--- src/rtl/proc_scheduler_pkg.sv ---
// Package: proc_scheduler_pkg
// Shared definitions for the round-robin process scheduler:
//   - default slot count, slot id width and PC width
//   - 3-bit FSM state encoding (IDLE=0 .. LOAD=5)
//   - helper that decodes the "switch in progress" states
package proc_scheduler_pkg;

    localparam int unsigned DefNumProc = 4;
    localparam int unsigned DefProcW   = 2;
    localparam int unsigned DefPcW     = 10;

    typedef enum logic [2:0] {
        StIdle  = 3'd0,
        StRun   = 3'd1,
        StDrain = 3'd2,
        StSave  = 3'd3,
        StPick  = 3'd4,
        StLoad  = 3'd5
    } sched_state_e;

    // Fetch/PC must stay frozen for the whole switch sequence.
    function automatic logic is_switching(sched_state_e st);
        return (st == StDrain) || (st == StSave) || (st == StPick) || (st == StLoad);
    endfunction

endpackage

--- src/rtl/proc_scheduler_rr_picker.sv ---
// Module: proc_scheduler_rr_picker
// Combinational round-robin find-next over the live-slot bitmap.
// Ports:
//   valid    in  NUM_PROC  live-slot bitmap
//   start_id in  PROC_W    first slot examined; search wraps modulo NUM_PROC
//   found    out 1         some slot is live
//   next_id  out PROC_W    first live slot at or after start_id (wrapping)
module proc_scheduler_rr_picker
    import proc_scheduler_pkg::*;
#(
    parameter int unsigned NUM_PROC = DefNumProc,
    parameter int unsigned PROC_W   = DefProcW
) (
    input  logic [NUM_PROC-1:0] valid,
    input  logic [PROC_W-1:0]   start_id,
    output logic                found,
    output logic [PROC_W-1:0]   next_id
);

    int unsigned idx;

    always_comb begin
        found   = 1'b0;
        next_id = '0;
        idx     = 0;
        for (int unsigned i = 0; i < NUM_PROC; i++) begin
            idx = 32'(start_id) + i;
            if (idx >= NUM_PROC) begin
                idx = idx - NUM_PROC;
            end
            if (!found && valid[idx[PROC_W-1:0]]) begin
                found   = 1'b1;
                next_id = idx[PROC_W-1:0];
            end
        end
    end

endmodule

--- src/rtl/proc_scheduler.sv ---
// Module: proc_scheduler
// Round-robin process scheduler. A switch (proc_swap, proc_end, or quantum expiry) stalls the
// pipeline, waits for it to drain, saves the outgoing PC (or retires the slot on proc_end),
// picks the next live slot starting after the current one, and reloads its PC.
// Configuration macro: PROC_SCHED_PREEMPT_EN builds the quantum counter and makes its expiry a
// switch trigger; without it scheduling is purely cooperative.
// Ports:
//   clock, reset                  clock, synchronous active-high reset
//   enable                        OS has handed control to the scheduler
//   proc_swap / proc_end          yield / terminate pulses from the control unit
//   proc_create/create_id/_pc     register a loaded slot and its entry PC
//   cur_pc                        resume PC of the running process
//   pipe_idle                     core drained, safe to swap
//   stall_req                     freeze fetch/PC while switching
//   pc_load / pc_next             1-cycle PC reload strobe and restored PC
//   cur_proc                      running slot
//   proc_valid                    live-slot bitmap
//   no_proc                       1-cycle pulse: nothing left to run
module proc_scheduler
    import proc_scheduler_pkg::*;
#(
    parameter int unsigned NUM_PROC = DefNumProc,
    parameter int unsigned PROC_W   = DefProcW,
    parameter int unsigned PC_W     = DefPcW,
    parameter int unsigned QUANTUM  = 1024,
    parameter int unsigned QNT_W    = 10
) (
    input  logic                clock,
    input  logic                reset,
    input  logic                enable,
    input  logic                proc_swap,
    input  logic                proc_end,
    input  logic                proc_create,
    input  logic [PROC_W-1:0]   create_id,
    input  logic [PC_W-1:0]     create_pc,
    input  logic [PC_W-1:0]     cur_pc,
    input  logic                pipe_idle,
    output logic                stall_req,
    output logic                pc_load,
    output logic [PC_W-1:0]     pc_next,
    output logic [PROC_W-1:0]   cur_proc,
    output logic [NUM_PROC-1:0] proc_valid,
    output logic                no_proc
);

    sched_state_e        state_q, state_d;
    logic [PC_W-1:0]     pc_table_q [NUM_PROC];
    logic [PC_W-1:0]     pc_table_d [NUM_PROC];
    logic [NUM_PROC-1:0] valid_q, valid_d;
    logic [PROC_W-1:0]   cur_q, cur_d;
    logic                end_f_q, end_f_d;
    logic                expire;
    logic [PROC_W-1:0]   start_id;
    logic                pick_found;
    logic [PROC_W-1:0]   pick_id;

    // Search begins after the running slot so the running slot is considered last.
    assign start_id = (cur_q == PROC_W'(NUM_PROC - 1)) ? '0 : cur_q + 1'b1;

    proc_scheduler_rr_picker #(
        .NUM_PROC (NUM_PROC),
        .PROC_W   (PROC_W)
    ) u_picker (
        .valid    (valid_q),
        .start_id (start_id),
        .found    (pick_found),
        .next_id  (pick_id)
    );

`ifdef PROC_SCHED_PREEMPT_EN
    logic [QNT_W-1:0] qcnt_q, qcnt_d;

    assign expire = (state_q == StRun) && (qcnt_q == QNT_W'(QUANTUM - 1));

    // Holds at expiry instead of wrapping; LOAD restarts the count.
    always_comb begin
        qcnt_d = qcnt_q;
        if (state_q == StLoad) begin
            qcnt_d = '0;
        end else if ((state_q == StRun) && !expire) begin
            qcnt_d = qcnt_q + 1'b1;
        end
    end

    always_ff @(posedge clock) begin
        if (reset) begin
            qcnt_q <= '0;
        end else begin
            qcnt_q <= qcnt_d;
        end
    end
`else
    logic unused_qnt_cfg;

    assign expire         = 1'b0;
    assign unused_qnt_cfg = ^{QUANTUM, QNT_W};
`endif

    always_comb begin
        state_d    = state_q;
        pc_table_d = pc_table_q;
        valid_d    = valid_q;
        cur_d      = cur_q;
        end_f_d    = end_f_q;
        pc_load    = 1'b0;
        pc_next    = '0;
        no_proc    = 1'b0;

        unique case (state_q)
            StIdle: begin
                if (enable && (|valid_q)) begin
                    state_d = StPick;
                end
            end
            StRun: begin
                if (proc_swap || proc_end || expire) begin
                    // A coincident swap and end is handled as an end.
                    end_f_d = proc_end;
                    state_d = StDrain;
                end
            end
            StDrain: begin
                if (pipe_idle) begin
                    state_d = StSave;
                end
            end
            StSave: begin
                if (end_f_q) begin
                    valid_d[cur_q] = 1'b0;
                end else begin
                    pc_table_d[cur_q] = cur_pc;
                end
                state_d = StPick;
            end
            StPick: begin
                if (pick_found) begin
                    cur_d   = pick_id;
                    state_d = StLoad;
                end else begin
                    no_proc = 1'b1;
                    state_d = StIdle;
                end
            end
            StLoad: begin
                pc_load = 1'b1;
                pc_next = pc_table_q[cur_q];
                state_d = StRun;
            end
            default: state_d = StIdle;
        endcase

        // The running slot cannot be overwritten while a process is active; this also keeps
        // creation from colliding with the SAVE write to the same slot.
        if (proc_create && ((state_q == StIdle) || (create_id != cur_q))) begin
            pc_table_d[create_id] = create_pc;
            valid_d[create_id]    = 1'b1;
        end
    end

    assign stall_req  = is_switching(state_q);
    assign cur_proc   = cur_q;
    assign proc_valid = valid_q;

    always_ff @(posedge clock) begin
        if (reset) begin
            state_q <= StIdle;
            valid_q <= '0;
            cur_q   <= '0;
            end_f_q <= 1'b0;
            for (int i = 0; i < NUM_PROC; i++) begin
                pc_table_q[i] <= '0;
            end
        end else begin
            state_q    <= state_d;
            valid_q    <= valid_d;
            cur_q      <= cur_d;
            end_f_q    <= end_f_d;
            pc_table_q <= pc_table_d;
        end
    end

endmodule

--- config.mk ---
export PLATFORM = asap7
export DESIGN_NAME = proc_scheduler
export DESIGN_NICKNAME = d
export VERILOG_FILES = /design/src/rtl/proc_scheduler_pkg.sv /design/src/rtl/proc_scheduler_rr_picker.sv /design/src/rtl/proc_scheduler.sv
export SDC_FILE = /design/constraint.sdc
export NUM_CORES = 1
export LEC_CHECK = 0
export BUFFER_PORTS_ARGS = -buffer_cell BUFx2_ASAP7_75t_R
export CAP_MARGIN = 20
export CORE_UTILIZATION = 30
export CORNER = TC
export DETAILED_ROUTE_END_ITERATION = 8
export RECOVER_POWER = 25
export SETUP_SLACK_MARGIN = 10.0
export SYNTH_ARGS = -nofsm -noshare
export SYNTH_HDL_FRONTEND = slang
export SYNTH_SLANG_ARGS = --single-unit
--- constraint.sdc ---
# times in ps, capacitances in fF
create_clock -name clock -period 390 [get_ports clock]
set_input_delay 19.5 -clock clock [delete_from_list [all_inputs] [get_ports clock]]
set_output_delay 19.5 -clock clock [all_outputs]
set_load 0.5 [all_outputs]
--- asap7_excerpts/config.mk ---
# Excerpt of asap7/config.mk
# A value set with ?= is a default, which the design's own settings replace.
export DONT_USE_CELLS          = *x1p*_ASAP7* *xp*_ASAP7*
export DONT_USE_CELLS          += SDF* ICG*
export IO_PLACER_H             ?= M4
export IO_PLACER_V             ?= M5
export PLACE_DENSITY ?= 0.60
export MIN_ROUTING_LAYER       ?= M2
export MIN_CLK_ROUTING_LAYER   ?= M4
export MAX_ROUTING_LAYER       ?= M7
--- asap7_excerpts/tech.lef ---
# Excerpt of asap7/lef/asap7_tech_1x_201209.lef
LAYER M2
  TYPE ROUTING ;
  DIRECTION HORIZONTAL ;
  WIDTH 0.018 ;
  PITCH 0.045 0.036 ;
END M2
LAYER M3
  TYPE ROUTING ;
  DIRECTION VERTICAL ;
  PITCH 0.036 ;
  WIDTH 0.018 ;
END M3
LAYER M4
  TYPE ROUTING ;
  DIRECTION HORIZONTAL ;
  PITCH 0.048 ;
  WIDTH 0.024 ;
END M4
LAYER M5
  TYPE ROUTING ;
  DIRECTION VERTICAL ;
  PITCH 0.048 ;
  WIDTH 0.024 ;
END M5
LAYER M6
  TYPE ROUTING ;
  DIRECTION HORIZONTAL ;
  PITCH 0.064 ;
  WIDTH 0.032 ;
END M6
LAYER M7
  TYPE ROUTING ;
  DIRECTION VERTICAL ;
  PITCH 0.064 ;
  WIDTH 0.032 ;
  TYPE ROUTING ;
  DIRECTION VERTICAL ;
END M7
# Excerpt of asap7/lef/asap7sc7p5t_28_R_1x_220121a.lef
SITE asap7sc7p5t
  CLASS CORE ;
  SIZE 0.054 BY 0.270 ;
END asap7sc7p5t
--- asap7_excerpts/setRC.tcl ---
# Excerpt of asap7/setRC.tcl
# kohm/um and fF/um, for estimates until the routed wires are extracted.
set_layer_rc -layer M2 -resistance 4.62311E-02 -capacitance 1.84542E-01
set_layer_rc -layer M3 -resistance 3.63251E-02 -capacitance 1.53955E-01
set_layer_rc -layer M4 -resistance 2.03083E-02 -capacitance 1.89434E-01
set_layer_rc -layer M5 -resistance 1.93005E-02 -capacitance 1.71593E-01
set_layer_rc -layer M6 -resistance 1.18619E-02 -capacitance 1.76146E-01
set_layer_rc -layer M7 -resistance 1.25311E-02 -capacitance 1.47030E-01
set_wire_rc -signal -resistance 3.23151E-02 -capacitance 1.73323E-01
set_wire_rc -clock -resistance 5.13971E-02 -capacitance 1.44549E-01
--- asap7_excerpts/cells.lib ---
/* Parts of the Liberty data used for synthesis and timing (excerpt, values as in the source). It
   holds, for a selection of cell families, the type with the most instances after synthesis. It
   also covers part of the worst setup path after synthesis. Some of that path's arcs have their
   delay table, with only the index points near the path's slews and loads. Where several tables fit
   an arc's edges, the slowest sets its delay; tables that set no delay on this path are left out.
   Further tables are examples, with their first few index points only. Units and nominal
   conditions, the same in each file, are given once. Other cells, attributes and tables are
   omitted. */
/* asap7/lib/NLDM/asap7sc7p5t_INVBUF_RVT_TT_nldm_220122.lib.gz */
library (asap7sc7p5t_INVBUF_RVT_TT_nldm_211120) {
  delay_model : table_lookup;
  capacitive_load_unit (1,ff);
  leakage_power_unit : "1pW";
  time_unit : "1ps";
  voltage_unit : "1V";
  nom_temperature : 25;
  nom_voltage : 0.7;
  operating_conditions (PVT_0P7V_25C) {
    process : 1;
    temperature : 25;
    voltage : 0.7;
  }
  lu_table_template (delay_template_7x7_x1) {
    variable_1 : input_net_transition;
    variable_2 : total_output_net_capacitance;
  }
  cell (BUFx2_ASAP7_75t_R) {
    area : 0.0729;
    leakage_power () {
      value : 136.426;
    }
    pin (Y) {
      direction : output;
      function : "A";
      max_capacitance : 92.16;
    }
    pin (A) {
      direction : input;
      capacitance : 0.534279;
    }
  }
  cell (INVx1_ASAP7_75t_R) {
    area : 0.04374;
    leakage_power () {
      value : 51.1588;
    }
    pin (Y) {
      direction : output;
      function : "!A";
      max_capacitance : 46.08;
      timing () {
        related_pin : "A";
        timing_sense : negative_unate;
        timing_type : combinational;
        cell_rise (delay_template_7x7_x1) {
          index_1 ("10, 20");
          index_2 ("0.72, 1.44");
          values ( \
            "8.69936, 11.6159", \
            "11.5932, 15.2686" \
          );
        }
      }
    }
    pin (A) {
      direction : input;
      capacitance : 0.619928;
    }
  }
}
/* asap7/lib/NLDM/asap7sc7p5t_OA_RVT_TT_nldm_211120.lib.gz */
library (asap7sc7p5t_OA_RVT_TT_nldm_211120) {
  lu_table_template (delay_template_7x7_x1) {
    variable_1 : input_net_transition;
    variable_2 : total_output_net_capacitance;
  }
  cell (OA211x2_ASAP7_75t_R) {
    area : 0.11664;
    leakage_power () {
      value : 158.446;
    }
    pin (Y) {
      direction : output;
      function : "(A1 * B * C) + (A2 * B * C)";
      max_capacitance : 92.16;
      timing () {
        related_pin : "C";
        timing_sense : positive_unate;
        timing_type : combinational;
        when : "(A1 * A2 * B)";
        cell_fall (delay_template_7x7_x1) {
          index_1 ("5, 10");
          index_2 ("1.44, 2.88, 5.76");
          values ( \
            "37.0058, 41.0607, 47.5157", \
            "38.6479, 42.7264, 49.1665" \
          );
        }
      }
    }
    pin (A1) {
      direction : input;
      capacitance : 0.488092;
    }
    pin (A2) {
      direction : input;
      capacitance : 0.516908;
    }
    pin (B) {
      direction : input;
      capacitance : 0.393812;
    }
    pin (C) {
      direction : input;
      capacitance : 0.404454;
    }
  }
}
/* asap7/lib/NLDM/asap7sc7p5t_SEQ_RVT_TT_nldm_220123.lib */
library (asap7sc7p5t_SEQ_RVT_TT_nldm_220123) {
  power_lut_template (passive_power_template_7x1) {
    variable_1 : input_transition_time;
  }
  cell (DFFHQNx1_ASAP7_75t_R) {
    area : 0.2916;
    leakage_power () {
      value : 229.737;
    }
    pin (QN) {
      direction : output;
      function : "IQN";
      max_capacitance : 46.08;
    }
    pin (CLK) {
      direction : input;
      capacitance : 0.474736;
      internal_power () {
        when : "(!D * !QN)";
        fall_power (passive_power_template_7x1) {
          index_1 ("5, 10");
          values ( \
            "0.573837, 0.570405" \
          );
        }
      }
    }
    pin (D) {
      direction : input;
      capacitance : 0.558822;
    }
    ff (IQN,IQNN) {
      clocked_on : "CLK";
      next_state : "!D";
    }
  }
}
/* asap7/lib/NLDM/asap7sc7p5t_SIMPLE_RVT_TT_nldm_211120.lib.gz */
library (asap7sc7p5t_SIMPLE_RVT_TT_nldm_211120) {
  lu_table_template (delay_template_7x7_x1) {
    variable_1 : input_net_transition;
    variable_2 : total_output_net_capacitance;
  }
  cell (AND3x4_ASAP7_75t_R) {
    area : 0.20412;
    pin (Y) {
      direction : output;
      function : "(A * B * C)";
      max_capacitance : 184.32;
      timing () {
        related_pin : "B";
        timing_sense : positive_unate;
        timing_type : combinational;
        cell_rise (delay_template_7x7_x1) {
          index_1 ("10, 20, 40");
          index_2 ("2.88, 5.76");
          values ( \
            "28.5552, 32.7843", \
            "31.0746, 35.2876", \
            "35.4894, 39.7182" \
          );
        }
      }
    }
    pin (A) {
      direction : input;
      capacitance : 0.994911;
    }
    pin (B) {
      direction : input;
      capacitance : 0.952843;
    }
    pin (C) {
      direction : input;
      capacitance : 0.984791;
    }
  }
  cell (NAND2x1_ASAP7_75t_R) {
    area : 0.08748;
    leakage_power () {
      value : 91.2355;
    }
    pin (Y) {
      direction : output;
      function : "(!A) + (!B)";
      max_capacitance : 46.08;
    }
    pin (A) {
      direction : input;
      capacitance : 0.990183;
    }
    pin (B) {
      direction : input;
      capacitance : 0.990331;
    }
  }
  cell (NOR2x1_ASAP7_75t_R) {
    area : 0.08748;
    pin (Y) {
      direction : output;
      function : "(!A * !B)";
      max_capacitance : 46.08;
      timing () {
        related_pin : "A";
        timing_sense : negative_unate;
        timing_type : combinational;
        cell_fall (delay_template_7x7_x1) {
          index_1 ("5, 10, 20");
          index_2 ("0.72, 1.44");
          values ( \
            "8.83461, 11.2902", \
            "10.4794, 12.9493", \
            "13.661, 16.4268" \
          );
        }
      }
    }
    pin (A) {
      direction : input;
      capacitance : 1.00136;
    }
    pin (B) {
      direction : input;
      capacitance : 1.01718;
    }
  }
}
== Use of the excerpt's cells after synthesis ==
{| class="wikitable"
|+ Instances and area
! library cell !! number !! total area (um2)
|-
| OA211x2 || 100 || 11.664
|-
| INVx1 || 75 || 3.280
|-
| NAND2x1 || 60 || 5.249
|-
| DFFHQNx1 || 50 || 14.580
|-
| BUFx2 || 25 || 1.822
|-
| NOR2x1 || 8 || 0.700
|-
| AND3x4 || 1 || 0.204
|-
| other types (20) || 91 || 9.156
|-
| all cells || 410 || 46.656
|}

== Worst setup path after synthesis, arc by arc ==
No wires, ideal clock.

* Kind: flip-flop to flip-flop
* Clock arrival at the launching flip-flop: 0.0 ps

{| class="wikitable"
|+ Arcs
! library cell !! pins !! transitions !! input transition (ps) !! fanout !! load capacitance (fF) !! cell delay (ps)
|-
| DFFHQNx1 || CLK->QN || rise->rise || 0.0 || 1 || 1.00 || 47.1
|-
| BUFx4f || A->Y || rise->rise || 20.6 || 9 || 6.24 || 25.4
|-
| AND3x4 || B->Y || rise->rise || 17.9 || 3 || 2.60 || 30.1
|-
| NOR2x1 || A->Y || rise->fall || 14.3 || 1 || 0.57 || 11.3
|-
| OR4x1 || D->Y || fall->fall || 10.9 || 3 || 1.99 || 44.4
|-
| BUFx6f || A->Y || fall->fall || 22.9 || 10 || 4.22 || 23.2
|-
| OA211x2 || C->Y || fall->fall || 9.8 || 1 || 0.62 || 36.3
|-
| INVx1 || A->Y || fall->rise || 12.8 || 1 || 0.39 || 8.1
|-
| OA211x2 || B->Y || rise->rise || 8.0 || 1 || 0.56 || 25.1
|}

* Data arrival time: 251.0 ps
* Data required time: 369.9 ps
* Setup slack: 118.9 ps

==> summary.txt <==
Synthesis
  • Syn Inst Count: 410
  • #FFs+latches synth: 50
  • Yosys Warn Count: 1
  • Seq/Total Area, Yosys: 0.3125
  • Syn Area/Cell: 0.1138 µm²
  • Synthesized area: 46.66 µm²
  • Synth cell types: 27
  • Syn nets: 439

Setup path
  • Delay-heaviest family, CP: buffers and inverters
  • R2R Setup Slk: 41 ps
  • Worst EP arrival: ~340 ps
  • Buf/Inv on CP: 2
  • Max incr delay on CP: 92 ps
  • Setup CP Type: reg -> out
  • Critical path origin: cur_proc[0]
  • CP endpoint: pc_next[7]
  • Worst Path Max Fanout: 40
  • CP max stage cell: DFFHQNx1
  • Crit-path cells: BUFx3 > NAND2x1 > OA211x2 > OA21x2 > BUFx2
  • RR Endpoint: pc_table_q[7]
  • Critical Path Source Type: flop
  • Worst-case reg-to-reg path depth: 6
  • WP data required: 371 ps
  • WP depth: 5
  • Origin of the critical flop-to-flop path: cur_proc[0]
  • CP endpoint kind: primary output

Layout
  • Layout cell share with drive strength beyond 1: 0.4491
  • Most frequent cells in the layout: OA211x2 (100), INVx1 (76), BUFx2 (62), NAND2x1 (60), DFFHQNx1 (50)
  • Most common cell after layout, fill and taps aside: OA211x2
  • FILL cells: 773
  • Area Overhead vs Synth: 13.22%
  • Non-filler cells, final: 542
  • Number of diodes: 0
  • Nets: just under 500
  • Design Area, Final: ~53 µm²

Die
  • IO Count: 48
  • Starting density of the core: 0.3092
  • Die X: ~14 µm
  • Die Ht: 14.47 µm
  • Full die area: ~210 µm²
  • Core Region: 150.9 µm²
  • # rows: 45

Detailed routing
  • DRC Markers: 0
  • WL M2: 437 µm
  • 1st-pass router iterations: 4
  • Final Routed Wirelength: 1063 µm
  • Post-route ant nets: 0
  • M4 wire length: approximately 79 µm
  • Routed wire per std cell: slightly below 2 µm
  • M3 wire length: 518 µm
  • Routed via count: 3,774
  • DRT iter0 DRCs: between 100 and 150
  • Vias/cell: 6.963

Timing
  • Period minus WS final: 358.0 ps
  • Max Clock Skew: 3.888 ps
  • Setup TNS: 0 ps
  • Rel. slew slack: 0.5289
  • Setup ws final: 31.96 ps
  • Worst-margin pin slew: between 150 and 200 ps
  • Final setup violating endpoints: 0
  • Fin crit share: 0.9181
  • Fmax: 2793 MHz
  • Final Hold Viols: 0
  • Slew Limit Fails: 0
  • RSZ-0062 raised after global routing: false

Pwr
  • Overall power: 380.4 µW
  • Power density of the placed cells: 7201 nW/µm²
  • VDD IR max: 2.142 mV
  • P_leak: just under 0.05 µW

CTS
  • TritonCTS clock tree: built
  • CTS Buf Count: 5
  • Clock root buffer: BUFx4
  • CTS resizes: 0
  • Clk slew on worst S/H paths: 29 ps
  • CTS Buffer Depth: 2
  • H-tree level count: 2
  • Clock sink count: 50
  • Worst skew pair latency: 60 ps

Global route
  • Total GRT Usage: 0.06180
  • Largest net degree at the start of global routing: 42
  • Vias in the first global route: 3,487
  • First-pass GRT wire length: about 1700 µm
  • GRT overflow: 0

Hold path
  • Hold crit path type: in -> reg

Placement
  • DP Area: around 50 µm²
  • PortBufs: 47
  • Placed cells: approximately 520
  • Setup Slack @ Placement: 48.13 ps
  • Post-DP HPWL: 731.9 µm
  • RePlAce Congestion: 0.5224

Status
  • Status: finished, final reports clean

Run
  • Max-cap violations: 0
## cell usage after synthesis
cell        n  area [µm²]
AND3x4      1      0.2041
INVx1      75       3.281
NOR2x1      8      0.6998
AOI211x1    1      0.1750
AO32x1      4      0.4666
OAI21x1     2      0.2333
AO21x1     13       1.137
OA21x2     13       1.327
AND5x1      3      0.3499
NOR3x1      1      0.1604
BUFx2      25       1.823
NAND2x1    60       5.249
AOI21x1     4      0.4666
OR4x1       3      0.3062
INVx2       1     0.05832
XOR2x2      1      0.1604
AND4x1      6      0.6124
AND2x2      8      0.6998
OR3x1       6      0.5249
OA22x2      1      0.1458
AND3x1     11      0.9623
OR2x2       2      0.1750
OA211x2   100       11.66
BUFx4f      2      0.2333
BUFx6f      3      0.4374
BUFx3       6      0.5249
DFFHQNx1   50       14.58
## area by class of cell
| type | count | area, µm² | share of cell area |
|---|---|---|---|
| clock buffer | 7 | 1.385 | 0.02622 |
| inverter | 76 | 3.324 | 0.06293 |
| multi-input combinational | 248 | 25.60 | 0.4847 |
| sequential | 50 | 14.58 | 0.2760 |
| tap | 90 | 2.624 | 0.04968 |
| timing repair buffer | 71 | 5.307 | 0.1005 |
## through the flow
stage | hold WS [ps] | utilization
2_1_floorplan | 38.02 | -
3_3_place_gp | 47.71 | 0.3357
3_5_place_dp | 48.46 | 0.3357
4_1_cts | 1.384 | 0.3512
5_1_grt | 5.195 | 0.3500
6_report | 3.686 | 0.3500
## report_power, final
group          internal (µW)  total [µW]  switching [µW]
logic                   44.0        82.4            38.4
registers                164         171            7.41
clock network           74.3         127            52.3
total                    282         380            98.1
## sequential cells by signal, summed over array words and instances (netlist names)
name / cells
cur_proc: 2
proc_valid: 4
state_q: 3
end_f_q: 1
pc_table_q: 40
## cell families (layout without fill, tap and decap cells)
family / Yosys count / in the layout / share of synthesized area
flip-flops: 50 / 50 / 0.3125
buffers and inverters: 112 / 154 / 0.1363
AND/OR/NAND/NOR: 109 / 109 / 0.2131
XOR/XNOR: 1 / 1 / 0.003438
AO/OA/AOI/OAI: 138 / 138 / 0.3347
## worst min-delay path by stage
stage	cells after the start	start	slack, ps	endpoint
finish	4	reset	4	cur_proc[0]
global route	4	reset	5	cur_proc[0]
CTS	4	reset	1	cur_proc[0]
detailed placement	2	reset	48	proc_valid[3]
global placement	2	reset	48	proc_valid[1]
floorplan	2	create_pc[1]	38	pc_table_q[31]
## what timing repair did
item,CTS,global route
hold buffers,13,0
setup endpoints to repair,0,0
setup buffers,0,0
hold endpoints to repair,46,0
## tightest hold or removal path: stages
cell and delay (ps):
BUFx2 13, BUFx2 21, AOI211x1 11, OA21x2 17
## metal layers
layer  track usage  share of wire
M7               0              0
M6               0              0
M5         0.01631          0.025
M4         0.01829          0.074
M3          0.1267           0.49
M2          0.1377           0.41
(Power assumes the default switching activity.)
